<file path="src/rtl/axi4lite_cmd_initiator.sv">
// Single-outstanding AXI4-Lite manager: turns one valid/ready command into one AXI4-Lite read or write.
// Optional build macro AXIL_ERRCNT_EN adds err_count, a saturating tally of non-OKAY responses.
`timescale 1ns/1ps
module axi4lite_cmd_initiator #(
    parameter logic [2:0] PROT  = 3'b000,
    parameter logic [3:0] CACHE = 4'b0000
) (
    input  logic        aclk,
    input  logic        aresetn,
    input  logic        cmd_valid,
    output logic        cmd_ready,
    input  logic        cmd_write,
    input  logic [31:0] cmd_addr,
    input  logic [31:0] cmd_wdata,
    input  logic [3:0]  cmd_wstrb,
    output logic        rsp_valid,
    input  logic        rsp_ready,
    output logic        rsp_write,
    output logic [31:0] rsp_rdata,
    output logic [1:0]  rsp_resp,
    output logic        awvalid,
    input  logic        awready,
    output logic [31:0] awaddr,
    output logic [2:0]  awprot,
    output logic [3:0]  awcache,
    output logic        wvalid,
    input  logic        wready,
    output logic [31:0] wdata,
    output logic [3:0]  wstrb,
    input  logic        bvalid,
    output logic        bready,
    input  logic [1:0]  bresp,
    output logic        arvalid,
    input  logic        arready,
    output logic [31:0] araddr,
    output logic [2:0]  arprot,
    output logic [3:0]  arcache,
    input  logic        rvalid,
    output logic        rready,
    input  logic [31:0] rdata,
    input  logic [1:0]  rresp
`ifdef AXIL_ERRCNT_EN
    ,
    output logic [15:0] err_count
`endif
);

    typedef enum logic [2:0] {
        ST_IDLE  = 3'd0,
        ST_WADDR = 3'd1,
        ST_WRESP = 3'd2,
        ST_RADDR = 3'd3,
        ST_RDATA = 3'd4,
        ST_RESP  = 3'd5
    } state_t;

    state_t      state_r;
    state_t      state_nxt_s;

    logic        aw_done_r;
    logic        w_done_r;
    logic        aw_hs_s;
    logic        w_hs_s;
    logic        aw_ok_s;
    logic        w_ok_s;

    logic        awvalid_nxt_s;
    logic        wvalid_nxt_s;
    logic        bready_nxt_s;
    logic        arvalid_nxt_s;
    logic        rready_nxt_s;
    logic        rsp_valid_nxt_s;
    logic        rsp_write_nxt_s;
    logic [31:0] rsp_rdata_nxt_s;
    logic [1:0]  rsp_resp_nxt_s;
    logic [31:0] awaddr_nxt_s;
    logic [31:0] wdata_nxt_s;
    logic [3:0]  wstrb_nxt_s;
    logic [31:0] araddr_nxt_s;
    logic        aw_done_nxt_s;
    logic        w_done_nxt_s;

    assign cmd_ready = (state_r == ST_IDLE);
    assign awprot    = PROT;
    assign arprot    = PROT;
    assign awcache   = CACHE;
    assign arcache   = CACHE;

    // AW and W complete independently; a handshake this cycle counts as done.
    assign aw_hs_s = awvalid & awready;
    assign w_hs_s  = wvalid & wready;
    assign aw_ok_s = aw_done_r | aw_hs_s;
    assign w_ok_s  = w_done_r | w_hs_s;

    // State register
    always_ff @(posedge aclk or negedge aresetn) begin
        if (!aresetn) begin
            state_r <= ST_IDLE;
        end else begin
            state_r <= state_nxt_s;
        end
    end

    // Next-state decode
    always_comb begin
        state_nxt_s = state_r;
        case (state_r)
            ST_IDLE: begin
                if (cmd_valid) begin
                    state_nxt_s = cmd_write ? ST_WADDR : ST_RADDR;
                end else begin
                    state_nxt_s = ST_IDLE;
                end
            end
            ST_WADDR: begin
                if (aw_ok_s && w_ok_s) begin
                    state_nxt_s = ST_WRESP;
                end else begin
                    state_nxt_s = ST_WADDR;
                end
            end
            ST_WRESP: begin
                if (bvalid && bready) begin
                    state_nxt_s = ST_RESP;
                end else begin
                    state_nxt_s = ST_WRESP;
                end
            end
            ST_RADDR: begin
                if (arvalid && arready) begin
                    state_nxt_s = ST_RDATA;
                end else begin
                    state_nxt_s = ST_RADDR;
                end
            end
            ST_RDATA: begin
                if (rvalid && rready) begin
                    state_nxt_s = ST_RESP;
                end else begin
                    state_nxt_s = ST_RDATA;
                end
            end
            ST_RESP: begin
                if (rsp_valid && rsp_ready) begin
                    state_nxt_s = ST_IDLE;
                end else begin
                    state_nxt_s = ST_RESP;
                end
            end
            default: state_nxt_s = ST_IDLE;
        endcase
    end

    // Next values of the registered bus and response outputs
    always_comb begin
        awvalid_nxt_s   = awvalid;
        wvalid_nxt_s    = wvalid;
        bready_nxt_s    = bready;
        arvalid_nxt_s   = arvalid;
        rready_nxt_s    = rready;
        rsp_valid_nxt_s = rsp_valid;
        rsp_write_nxt_s = rsp_write;
        rsp_rdata_nxt_s = rsp_rdata;
        rsp_resp_nxt_s  = rsp_resp;
        awaddr_nxt_s    = awaddr;
        wdata_nxt_s     = wdata;
        wstrb_nxt_s     = wstrb;
        araddr_nxt_s    = araddr;
        aw_done_nxt_s   = aw_done_r;
        w_done_nxt_s    = w_done_r;
        case (state_r)
            ST_IDLE: begin
                aw_done_nxt_s = 1'b0;
                w_done_nxt_s  = 1'b0;
                if (cmd_valid && cmd_write) begin
                    awaddr_nxt_s  = cmd_addr;
                    wdata_nxt_s   = cmd_wdata;
                    wstrb_nxt_s   = cmd_wstrb;
                    awvalid_nxt_s = 1'b1;
                    wvalid_nxt_s  = 1'b1;
                end else if (cmd_valid) begin
                    araddr_nxt_s  = cmd_addr;
                    arvalid_nxt_s = 1'b1;
                end else begin
                    awvalid_nxt_s = 1'b0;
                    arvalid_nxt_s = 1'b0;
                end
            end
            ST_WADDR: begin
                if (aw_hs_s) begin
                    awvalid_nxt_s = 1'b0;
                    aw_done_nxt_s = 1'b1;
                end else begin
                    aw_done_nxt_s = aw_done_r;
                end
                if (w_hs_s) begin
                    wvalid_nxt_s = 1'b0;
                    w_done_nxt_s = 1'b1;
                end else begin
                    w_done_nxt_s = w_done_r;
                end
                if (aw_ok_s && w_ok_s) begin
                    bready_nxt_s  = 1'b1;
                    aw_done_nxt_s = 1'b0;
                    w_done_nxt_s  = 1'b0;
                end else begin
                    bready_nxt_s = 1'b0;
                end
            end
            ST_WRESP: begin
                if (bvalid && bready) begin
                    bready_nxt_s    = 1'b0;
                    rsp_valid_nxt_s = 1'b1;
                    rsp_write_nxt_s = 1'b1;
                    rsp_rdata_nxt_s = 32'h0000_0000;
                    rsp_resp_nxt_s  = bresp;
                end else begin
                    bready_nxt_s = 1'b1;
                end
            end
            ST_RADDR: begin
                if (arvalid && arready) begin
                    arvalid_nxt_s = 1'b0;
                    rready_nxt_s  = 1'b1;
                end else begin
                    arvalid_nxt_s = 1'b1;
                end
            end
            ST_RDATA: begin
                if (rvalid && rready) begin
                    rready_nxt_s    = 1'b0;
                    rsp_valid_nxt_s = 1'b1;
                    rsp_write_nxt_s = 1'b0;
                    rsp_rdata_nxt_s = rdata;
                    rsp_resp_nxt_s  = rresp;
                end else begin
                    rready_nxt_s = 1'b1;
                end
            end
            ST_RESP: begin
                if (rsp_valid && rsp_ready) begin
                    rsp_valid_nxt_s = 1'b0;
                end else begin
                    rsp_valid_nxt_s = rsp_valid;
                end
            end
            default: begin
                awvalid_nxt_s   = 1'b0;
                wvalid_nxt_s    = 1'b0;
                bready_nxt_s    = 1'b0;
                arvalid_nxt_s   = 1'b0;
                rready_nxt_s    = 1'b0;
                rsp_valid_nxt_s = 1'b0;
            end
        endcase
    end

    // Output and progress-flag registers; reset abandons any transaction in flight
    always_ff @(posedge aclk or negedge aresetn) begin
        if (!aresetn) begin
            awvalid   <= 1'b0;
            wvalid    <= 1'b0;
            bready    <= 1'b0;
            arvalid   <= 1'b0;
            rready    <= 1'b0;
            rsp_valid <= 1'b0;
            rsp_write <= 1'b0;
            rsp_rdata <= 32'h0000_0000;
            rsp_resp  <= 2'b00;
            awaddr    <= 32'h0000_0000;
            wdata     <= 32'h0000_0000;
            wstrb     <= 4'h0;
            araddr    <= 32'h0000_0000;
            aw_done_r <= 1'b0;
            w_done_r  <= 1'b0;
        end else begin
            awvalid   <= awvalid_nxt_s;
            wvalid    <= wvalid_nxt_s;
            bready    <= bready_nxt_s;
            arvalid   <= arvalid_nxt_s;
            rready    <= rready_nxt_s;
            rsp_valid <= rsp_valid_nxt_s;
            rsp_write <= rsp_write_nxt_s;
            rsp_rdata <= rsp_rdata_nxt_s;
            rsp_resp  <= rsp_resp_nxt_s;
            awaddr    <= awaddr_nxt_s;
            wdata     <= wdata_nxt_s;
            wstrb     <= wstrb_nxt_s;
            araddr    <= araddr_nxt_s;
            aw_done_r <= aw_done_nxt_s;
            w_done_r  <= w_done_nxt_s;
        end
    end

`ifdef AXIL_ERRCNT_EN
    logic [15:0] err_cnt_r;
    logic        err_hit_s;

    assign err_hit_s = ((state_r == ST_WRESP) && bvalid && bready && (bresp != 2'b00)) ||
                       ((state_r == ST_RDATA) && rvalid && rready && (rresp != 2'b00));

    // Saturating count of non-OKAY B/R responses
    always_ff @(posedge aclk or negedge aresetn) begin
        if (!aresetn) begin
            err_cnt_r <= 16'd0;
        end else if (err_hit_s && (err_cnt_r != 16'hFFFF)) begin
            err_cnt_r <= err_cnt_r + 16'd1;
        end else begin
            err_cnt_r <= err_cnt_r;
        end
    end

    assign err_count = err_cnt_r;
`endif

endmodule

</file>
<file path="config.mk">
export PLATFORM = ihp-sg13g2
export DESIGN_NAME = axi4lite_cmd_initiator
export DESIGN_NICKNAME = d
export VERILOG_FILES = /design/src/rtl/axi4lite_cmd_initiator.sv
export SDC_FILE = /design/constraint.sdc
export NUM_CORES = 1
export LEC_CHECK = 0
export ABC_AREA = 1
export BUFFER_PORTS_ARGS = -buffer_cell sg13g2_buf_2
export CAP_MARGIN = 20
export CORE_UTILIZATION = 30
export DETAILED_ROUTE_END_ITERATION = 8
export GPL_ROUTABILITY_DRIVEN = 1
export GPL_TIMING_DRIVEN = 0
export SLEW_MARGIN = 40
export SYNTH_ARGS = -nofsm -noshare
export SYNTH_HDL_FRONTEND = slang
export SYNTH_SLANG_ARGS = --single-unit
</file>
<file path="constraint.sdc">
create_clock -name aclk -period 1.3 [get_ports aclk]
set_input_delay 0.13 -clock aclk [delete_from_list [all_inputs] [get_ports aclk]]
set_output_delay 0.13 -clock aclk [all_outputs]
set_load 0.05 [all_outputs]
</file>
== After elaboration in Yosys (flattened, before gate mapping) ==
Index checks and enable logic that the tools add are counted.
W data, S select, Z words.
Cells by class
  bitwise logic cells: 9
  reduce and logical (&&, ||, !) cells: 24
  eq/ne operators: 16
  muxes and demuxes: 43
Operators by type and width (count)
  $mux W32: 2
  $pmux W32 S2: 1
  $mux W1: 21
  $pmux W3 S6: 1
  $reduce_or A4 Y1: 4
  $pmux W1 S3: 5
  $ne A2 B2 Y1 const B: 7
  $reduce_and A3 Y1: 4
  $mux W2: 5
  $reduce_and A2 Y1: 5
  $mux W3: 3
  $eq A3 B2 Y1 const B: 2
  $eq A3 B3 Y1 const B: 2
  $logic_and A1 B1 Y1: 6
  $ne A3 B3 Y1 const B: 2
  $pmux W1 S2: 3
  $not A1 Y1: 5
  $pmux W1 S4: 1
  $pmux W2 S2: 1
  $reduce_and A4 Y1: 1
  $reduce_bool A2 Y1: 2
  $eq A3 B1 Y1 const B: 1
  $logic_not A3 Y1: 1
  $ne A3 B2 Y1 const B: 1
  other kinds (4): 6
Storage, ports and cells
  output and inout port bits: 156
  word-level logic and storage cells: 108
  register bits: 146
  input bits: 114

== Logic depth before layout (Yosys ltp) ==
Gate-level depths: netlist of run 1.
  word-level depth: 5
  gate-level depth with buffers: 9
  depth with buffers taken out: 8

== Worst setup path before layout of run 1 ==
Ideal clock, no wire load.
  path kind: register to register
  from: register state_r[1]
  to: register wdata[10]
  setup slack: 0.091 ns
  cell stages (with the launch flop): 8
  setup time: 0.121 ns
  data arrival time: 1.088 ns
  clock period less this slack: 1.209 ns
  buffers on the path: 4
  required time: 1.179 ns
  cell sequence: dfrbpq_1 buf_4 nor3_2 nand2b_1 buf_2 buf_8 buf_4 mux2_1
On the way
  longest elaborated chain between the ends: 2
RTL lines
  start: declaration: line 57  | state_t state_r;
  start signal: assignment: line 100  | state_r <= state_nxt_s;
  $logic_not A3 Y1
  named net cmd_ready: line 11  | output logic cmd_ready,
  $reduce_and A2 Y1 (no line)
  end signal: assignment: line 287  | wdata <= wdata_nxt_s;
  end: declaration: line 28  | output logic [31:0] wdata,
The timed path passes the listed nets, and every way through them passes these cells.
A chain may end at the register's enable or synchronous reset.

== Worst setup path in the final report of run 1 ==
  from: register state_r[1]
  to: register awaddr[18]
On the way
  longest elaborated chain between the ends: 2
RTL lines
  $logic_not A3 Y1: line 171  | case (state_r)
  $reduce_and A2 Y1 (no line)
  end signal: assignment: line 286  | awaddr <= awaddr_nxt_s;
  end: declaration: line 23  | output logic [31:0] awaddr,
Every way passes these cells.

==> summary.txt, run 1 <==
Status
  – Status: finished, violations left
  – Failing checks: max-fanout violations

Clocking
  – Clock Sinks: 146
  – TritonCTS buffer count: 49
  – Clock-pin slew on the worst setup and hold paths: 30 ps
  – Clock Root Buffer: buf_8
  – Clock Tree Buf Depth: 3
  – CTS H-tree depth: 5
  – Skew-Pair Late Insertion Delay: 380 ps
  – Clock tree from TritonCTS: built

Setup path
  – Most used cell, CP: buf_4
  – CP max stage cell: dfrbpq_1
  – Worst path max stage delay: 170 ps
  – Setup crit start: state_r[1]
  – Worst path arrival time: 1480 ps
  – CP endpoint kind: flop
  – Req. time, crit path: 1540 ps
  – CP Buf/Inv Count: 7
  – Reg2reg start: state_r[1]
  – CP Depth: 10
  – Crit Path Class: flop to flop
  – Max Fanout on Critical Path: 8
  – Top delay family on crit path: buffers and inverters
  – CP startpoint kind: flop
  – CP cell instances: buf_4 > buf_4 > nor3_2 > nand2b_1 > buf_2 > buf_8 > buf_8 > buf_4 > buf_1 > o21ai_1
  – Reg2Reg Depth: 10

Die
  – Ports: 270
  – Tapcell count: 0
  – Initial Util: 0.308
  – DIE WIDTH: 229 um
  – Die H: 229 um
  – Std-Cell Rows: 50
  – Core Area: 0.0365 sq mm
  – DIE AREA: 0.0522 sq mm

STA
  – RSZ-0062 raised after global routing: no
  – Slew headroom: 0.896
  – Final min period: 1240 ps
  – Max-fanout violation count: 1
  – Fmax: 0.809 GHz
  – Tightest Pin Transition: 261 ps
  – Fin crit share: 0.951
  – Slew Viols, Final: 0
  – Min Hold Slack: 30.2 ps
  – Final Hold Fails: 0
  – Clock skew: 18.3 ps
  – Setup TNS: 0 ps
  – Count of final setup violators: 0

Synthesis
  – Most area-consuming cells after synthesis: dfrbpq_1, nand2_1, mux2_1
  – Share of the synthesized area in the top cell type: 0.637
  – Count of different cell masters after synthesis: 22
  – Mean Syn Cell Area: 19.4 sq um
  – Synth Flop Type: dfrbpq_1
  – Synthesized cell area: 0.0112 sq mm
  – Yosys warns: 1
  – Area leader, netlist: dfrbpq_1
  – Register area share after synthesis: 0.637
  – FF+latch count, synth: 146
  – Gate count of the mapped netlist: 578

Detailed routing
  – 1st-iter DRT viols: 211
  – Drt via density: 5.19
  – Initial DRT Pass Iterations: 4
  – DRT antenna net count: 0
  – Drc violations: 0
  – DRT Wirelength: 31,000 um
  – Vias: 5,569
  – Avg WL per Cell: 28.9 um

Hold path
  – Worst hold path cell count: 4
  – Worst Hold Launch: bresp[1]
  – Worst hold path class: input port to flop

Layout
  – FILL cells: 2,041
  – Area growth syn-to-layout: 55.7%
  – # diodes: 0
  – Layout Nets: 1,174
  – Layout cell share with drive strength beyond 1: 0.367
  – FF+latch area: 0.00715 sq mm
  – Multi-input gate area: 0.00306 sq mm
  – Finished Core Util: 0.480

GRT
  – First-pass GRT wire length: 45,600 um
  – Total grt overflow: 0
  – Number of global-route vias before repair: 6,019
  – GRT Overall Usage: 0.0783
  – Initial antenna violation count: 0
  – Pin count of the biggest net entering global routing: 17

Power
  – Pwr/cell area: 1340 mW/mm^2
  – Peak supply drop: 20.8 mV
  – Pleak: 1360 nW

Place
  – IO Port Bufs: 255
  – Placer Congestion: 0.579
  – Detailed Place HPWL: 22,700 um

Flow run
  – Max_cap viols: 0
[cell usage in the layout, fill, tap and decap left out, types with 14 or more instances in the layout]
master / n
buf_8: 48
buf_2: 269
mux2_1: 36
o21ai_1: 72
buf_4: 23
buf_1: 51
nor2_2: 14
buf_16: 16
tielo: 14
a21oi_2: 19
dlygate4sd3_1: 103
nor2_1: 33
a21oi_1: 22
dfrbpq_1: 146
nand2_1: 91
inv_1: 91
[power by group]
| group | internal, mW | switching [mW] |
|---|---|---|
| clock network | 3.68 | 1.62 |
| registers | 9.04 | 0.718 |
| logic | 2.71 | 5.65 |
| total | 15.4 | 7.99 |
[sequential cells by signal, indices dropped and copies added (netlist names)]
register / cells
araddr: 32
awaddr: 32
rsp_rdata: 32
wdata: 32
wstrb: 4
state_r: 3
rsp_resp: 2
arvalid: 1
aw_done_r: 1
awvalid: 1
bready: 1
rready: 1
rsp_valid: 1
rsp_write: 1
w_done_r: 1
wvalid: 1
[worst reg2reg max path, stage by stage, from the launching register on]
cell	delay (ps)
dfrbpq_1	170
buf_4	70
buf_4	90
nor3_2	90
nand2b_1	70
buf_2	100
buf_8	90
buf_8	90
buf_4	90
buf_1	150
o21ai_1	120
[metrics by stage]
step           instances  setup slack [ps]  total power, mW  cell area [sq um]
2_1_floorplan        591              91.1             15.2              11300
3_3_place_gp         846              -948             17.7              13600
3_5_place_dp         899              -509             17.8              14000
4_1_cts             1072              5.57             23.5              17400
5_1_grt             1072             0.119             24.4              17500
6_report            1072              63.6             23.4              17500
[kinds of logic (layout without fill, tap and decap cells)]
kind of cell	count (synthesis)	after routing	share of synthesized area
AND/OR/NAND/NOR	161	161	0.113
flip-flops	146	146	0.637
buffers and inverters	121	602	0.0908
AO/OA/AOI/OAI	113	113	0.100
multiplexers	36	36	0.0581
other	1	14	0.000646
[area by class of cell]
cell class | instances | area share
Sequential cell | 146 | 0.409
Timing Repair Buffer | 418 | 0.262
Multi-Input combinational cell | 310 | 0.175
Clock buffer | 49 | 0.0860
Buffer | 43 | 0.0339
Inverter | 78 | 0.0244
Tie cell | 14 | 0.00581
Clock inverter | 14 | 0.00436
[final timing paths]
check | slack, ps | endpoint
min | 30 | rsp_resp[1]
min reg2reg | 280 | awaddr[0]
max reg2reg | 60 | awaddr[18]
max | 60 | awaddr[18]
min in group asynchronous | 250 | awaddr[24]
max in group asynchronous | 360 | rsp_rdata[24]
[Yosys cell counts (2+ instances only)]
library cell / instances
nor2b_1: 5
mux2_1: 36
nor2_2: 14
inv_1: 77
nand3_1: 7
a21oi_1: 22
nand2b_1: 6
buf_4: 10
o21ai_1: 72
a21oi_2: 19
buf_2: 7
nand2_2: 2
nand2_1: 91
dfrbpq_1: 146
nor2_1: 33
buf_1: 14
buf_8: 12
[repair_timing]
item	CTS	global route
hold buffers	103	0
gates resized for setup	27	15
hold endpoints to repair	135	0
endpoints found under the setup margin	130	56
cloned	0	0
pin swaps	6	2
setup buffers	7	0
[layer usage]
metal   part of all wire  routed length (um)  global-route usage
Metal2              0.52               16100               0.188
Metal4             0.026                 791             0.00142
Metal3              0.45               14100               0.129
Metal5                 0                   0                   0
(Power assumes the default switching activity.)
==> run 2, diff against run 1 <==
Settings changed: CORE_UTILIZATION 30 to 49, PLACE_DENSITY set to 0.81.
==> run 2 against run 1 <==
Net effect: the flow finishes with violations (max-fanout violations, negative setup slack); via count increased by 11%; register-to-register slack got worse by 95 ps; total power increased by 2.3%; final cell count increased by 0.84%; design area increased by 0.96%; sequential power increased by 0.9%; combinational power increased by 4.7%; worst hold slack got worse by 1.7 ps; clock skew decreased by 6.8 ps; die area decreased by 33%; non-clock buffer count increased by 9; critical path type unchanged.
==> summary.txt, run 2 (synthesized netlist as in run 1, its figures left out) <==
Clocking
  – TritonCTS buffer count: 49
  – Skew-Pair Late Insertion Delay: 370 ps
  – Clock Sinks: 146
  – Clock Root Buffer: buf_8
  – Clock Tree Buf Depth: 3
  – Clock tree from TritonCTS: built
  – CTS H-tree depth: 5
  – Clock-pin slew on the worst setup and hold paths: 30 ps

Die
  – Die H: 186 um
  – Std-Cell Rows: 39
  – Tapcell count: 0
  – Initial Util: 0.506
  – DIE WIDTH: 186 um
  – Core Area: 0.0222 sq mm
  – DIE AREA: 0.0348 sq mm
  – Ports: 270

Setup path
  – Req. time, crit path: 1500 ps
  – Worst path arrival time: 1530 ps
  – Crit Path Class: flop to flop
  – CP max stage cell: o21ai_1
  – Most used cell, CP: buf_8
  – CP startpoint kind: flop
  – CP Buf/Inv Count: 7
  – CP endpoint kind: flop
  – Top delay family on crit path: buffers and inverters
  – Reg2reg start: state_r[1]
  – CP cell instances: buf_4 > buf_8 > nor3_2 > nand2b_1 > buf_8 > buf_8 > buf_8 > buf_4 > buf_4 > o21ai_1
  – Worst path max stage delay: 180 ps
  – Setup crit start: state_r[1]
  – Max Fanout on Critical Path: 8

Layout
  – Final Non-Filler Cells: 1,081
  – Leading cell type in the layout, fill and taps excluded: buf_2
  – Layout Nets: 1,183
  – Finished Core Util: 0.795
  – # diodes: 0
  – Area growth syn-to-layout: 57.2%
  – Layout cell share with drive strength beyond 1: 0.368
  – FILL cells: 752
  – Commonest non-fill, non-tap cells in the layout: buf_2, dfrbpq_1, dlygate4sd3_1

STA
  – Max-fanout violation count: 1
  – Final setup margin: -31.5 ps
  – Count of final setup violators: 1
  – Setup TNS: -31.5 ps
  – Final Hold Fails: 0
  – Fmax: 0.751 GHz
  – Tightest Pin Transition: 262 ps
  – Fin crit share: 1.02
  – Final min period: 1330 ps
  – Slew Viols, Final: 0
  – Clock skew: 11.5 ps
  – Slew headroom: 0.896

Detailed routing
  – DR WL Metal3: 13,100 um
  – Avg WL per Cell: 31.8 um
  – DRT Wirelength: 34,400 um
  – Wl on Metal2: 19,500 um
  – DRT antenna net count: 0
  – Drc violations: 0
  – 1st-iter DRT viols: 415
  – Wire length on Metal4: 1780 um
  – Vias: 6,181
  – Initial DRT Pass Iterations: 5
  – Drt via density: 5.72

GRT
  – Pin count of the biggest net entering global routing: 17
  – Total grt overflow: 0
  – GRT Overall Usage: 0.126
  – Initial antenna violation count: 0
  – First-pass GRT wire length: 48,500 um
  – Number of global-route vias before repair: 6,302

Power
  – Combinational Power Share: 0.365
  – Peak supply drop: 17.4 mV
  – Pleak: 491 nW
  – Pwr/cell area: 1360 mW/mm^2
  – Internal power: 15.5 mW
  – Seq pwr share: 0.411
  – Tot Pwr: 24.0 mW
  – Switching Share: 0.352
  – Clock power frac: 0.224
  – NetSw: 8.43 mW

Place
  – Pre-CTS setup slack: -523 ps
  – Detailed Place HPWL: 21,600 um
  – Placer Congestion: 0.560
  – IO Port Bufs: 255
  – Placed cells: 899

Hold path
  – Worst Hold Launch: awready
  – Worst hold path class: input port to flop

Status
  – Status: finished, violations left
  – Failing checks: max-fanout violations, negative setup slack

Flow run
  – Max_cap viols: 0
[run 2: per-layer routing]
| metal | share of wire | global-route usage | vias up |
|---|---|---|---|
| Metal2 | 0.57 | 0.345 | 2968 |
| Metal4 | 0.052 | 0.00476 | 0 |
| Metal1 | - | - | 2939 |
| Metal5 | 0 | 0 | - |
| Metal3 | 0.38 | 0.174 | 274 |
[run 2: cell type report]
type	instances	area, sq um	share of cell area
inverter	78	428	0.0242
sequential	146	7150	0.405
multi-input combinational	310	3070	0.174
timing repair buffer	427	4730	0.268
buffer	43	608	0.0344
clock buffer	49	1500	0.0851
tie	14	102	0.00575
clock inverter	14	76.2	0.00431
[run 2: what timing repair did]
action / 4_1_cts / 5_1_grt
setup buffers: 16 / 4
setup endpoints to repair: 127 / 82
resized for setup: 29 / 29
endpoints found under the hold margin: 133 / 0
pin swaps: 6 / 6
hold buffers: 102 / 0
[run 2: final timing paths]
path	to	slack, ps	depth (start not counted)
max	awaddr[6]	-30	10
min	aw_done_r	30	5
max reg2reg	awaddr[6]	-30	10
min reg2reg	awaddr[26]	280	2
max in group asynchronous	awaddr[23]	530	5
min in group asynchronous	araddr[30]	280	3
[run 2: worst reg2reg max path: stages, from the launching register on]
cell and delay, ps:
dfrbpq_1 170, buf_4 80, buf_8 80, nor3_2 90, nand2b_1 110, buf_8 100
buf_8 80, buf_8 90, buf_4 90, buf_4 100, o21ai_1 180
[run 2: through the flow]
stage / area, sq um / hold slack [ps]
floorplan: 11300 / 227
CTS: 17500 / 10.7
global route: 17700 / 31.5
global placement: 13600 / 277
finish: 17700 / 28.5
detailed placement: 14000 / 280
[run 2: power by group through the flow]
stage                     Sequential (mW)  Combinational (mW)  Clock [mW]
final                                9.85                8.75        5.36
after global routing                 10.0                9.18        5.59
after CTS                            9.78                8.40        5.32
after detailed placement             9.77                8.03           0
after global placement               9.75                7.82           0
after floorplan                      13.1                2.07           0
==> run 3, diff against run 2 <==
Settings changed: CORE_ASPECT_RATIO set to 1.25, CORE_MARGIN set to 20.
==> run 3 against run 2 <==
Net effect: routed wire length decreased by 2.7%; total power decreased by 0.47%; clock skew fell by 3.3 ps; sequential power about the same; first-iteration DRC count up 4.1%; the run ends with max-fanout violations unresolved; non-clock buffer count increased by 3.
==> summary.txt, run 3 (synthesized netlist as in run 1, its figures left out) <==
STA
  – Tightest Pin Transition: 254 ps
  – Max-fanout violation count: 1
  – Fin crit share: 0.977
  – Fmax: 0.788 GHz
  – Final Hold Fails: 0
  – Clock skew: 8.15 ps
  – Count of final setup violators: 0
  – Final setup margin: 30.5 ps
  – Slew headroom: 0.899
  – Slew Viols, Final: 0
  – Final min period: 1270 ps
  – RSZ-0062 raised after global routing: yes
  – Setup TNS: 0 ps

Flow run
  – Max_cap viols: 0

Detailed routing
  – 1st-iter DRT viols: 432
  – Wl on Metal2: 18,500 um
  – DR WL Metal3: 12,100 um
  – Initial DRT Pass Iterations: 5
  – Drc violations: 0
  – DRT Wirelength: 33,400 um
  – DRT antenna net count: 0
  – Avg WL per Cell: 30.8 um
  – Vias: 6,108
  – Drt via density: 5.63
  – Wire length on Metal4: 2830 um

Die
  – DIE AREA: 0.0367 sq mm
  – Std-Cell Rows: 44
  – Tapcell count: 0
  – Core Area: 0.0224 sq mm
  – DIE WIDTH: 175 um
  – Ports: 270
  – Initial Util: 0.501
  – Die H: 209 um

Status
  – Status: finished, violations left
  – Failing checks: max-fanout violations

Power
  – Tot Pwr: 23.9 mW
  – Peak supply drop: 29.6 mV
  – Pwr/cell area: 1350 mW/mm^2
  – Pleak: 503 nW

Layout
  – Multi-input gate area: 0.00306 sq mm
  – Layout Nets: 1,186
  – Leading cell type in the layout, fill and taps excluded: buf_2
  – Commonest non-fill, non-tap cells in the layout: buf_2, dfrbpq_1, dlygate4sd3_1
  – Layout cell share with drive strength beyond 1: 0.367
  – # diodes: 0
  – FF+latch area: 0.00716 sq mm
  – Area growth syn-to-layout: 57.6%
  – Finished Core Util: 0.789
  – FILL cells: 778

Clocking
  – Clock-pin slew on the worst setup and hold paths: 30 ps
  – Clock Root Buffer: buf_8
  – CTS H-tree depth: 5
  – Clock Sinks: 146
  – Clock Tree Buf Depth: 3
  – TritonCTS buffer count: 49
  – Clock tree from TritonCTS: built
  – Skew-Pair Late Insertion Delay: 370 ps

GRT
  – Total grt overflow: 0
  – Initial antenna violation count: 0
  – GRT Overall Usage: 0.120
  – Pin count of the biggest net entering global routing: 17
  – First-pass GRT wire length: 48,700 um
  – Number of global-route vias before repair: 6,160

Hold path
  – Worst Hold Launch: rresp[1]
  – Worst hold path cell count: 3
  – Worst hold path class: input port to flop
  – Worst hold path endpoint: rsp_resp[1]

Place
  – Detailed Place HPWL: 22,200 um
  – Placer Congestion: 0.582
  – Pre-CTS setup slack: -420 ps
  – IO Port Bufs: 255

Setup path
  – CP endpoint kind: flop
  – Worst path arrival time: 1510 ps
  – Flop2flop setup slack: 30 ps
  – Reg2reg start: state_r[0]
  – Reg2Reg Depth: 13
  – Crit Path Class: flop to flop
  – CP startpoint kind: flop
  – RR Endpoint: state_r[0]
  – Max Fanout on Critical Path: 6
  – Req. time, crit path: 1540 ps
## run 3: cell types whose count changed in the layout (fill, tap and decap cells not counted), sizes merged
| cell | previous run | this run |
|---|---|---|
| buf | 417 | 420 |
## run 3: report_power, final
| part | total, mW | internal [mW] | switching, mW |
|---|---|---|---|
| logic | 8.71 | 2.85 | 5.85 |
| registers | 9.84 | 9.04 | 0.795 |
| clock network | 5.31 | 3.68 | 1.63 |
| total | 23.9 | 15.6 | 8.28 |
## run 3: critical path, cell delays in order, from the launching register on
cell and delay [ps]:
dfrbpq_2 180, buf_8 80, nor2_2 90, nand3_1 130, buf_1 100, buf_1 70
buf_1 70, buf_1 60, buf_1 60, buf_1 60, buf_1 60, buf_1 60
nor2b_2 80, nand3_1 40
## run 3: layout make-up
type	instances	area share
inverter	78	0.0242
timing repair buffer	431	0.269
sequential	146	0.404
clock inverter	14	0.00430
buffer	42	0.0343
multi-input combinational	310	0.173
tie	14	0.00574
clock buffer	49	0.0849
## run 3: per-stage QoR
step | std cells | hold slack, ps | area (sq um)
after floorplan | 591 | 227 | 11300
after global placement | 846 | 276 | 13600
after detailed placement | 898 | 280 | 14000
after CTS | 1077 | 0.824 | 17500
after global routing | 1084 | 5.67 | 17700
final | 1084 | 28.7 | 17700
## run 3: how the worst max path moves through the flow
stage	start	to	slack (ps)
after floorplan	state_r[1]	wdata[10]	90
after global placement	aresetn	wdata[26]	-860
after detailed placement	state_r[1]	araddr[2]	-420
after CTS	state_r[1]	wdata[5]	4
after global routing	state_r[0]	state_r[0]	-50
final	state_r[0]	state_r[0]	30
## run 3: per-layer routing
metal | GRT usage | up-vias | share of wire
Metal4 | 0.0195 | 4 | 0.085
Metal1 | - | 2941 | -
Metal5 | 0 | - | 0.00036
Metal3 | 0.152 | 299 | 0.36
Metal2 | 0.330 | 2864 | 0.55
## run 3: what timing repair did
item	4_1_cts	5_1_grt
setup buffers	14	9
pin swaps	6	10
gates cloned	0	0
hold endpoints to repair	134	0
hold buffers	102	0
gates resized for setup	33	24
setup endpoints to repair	132	101
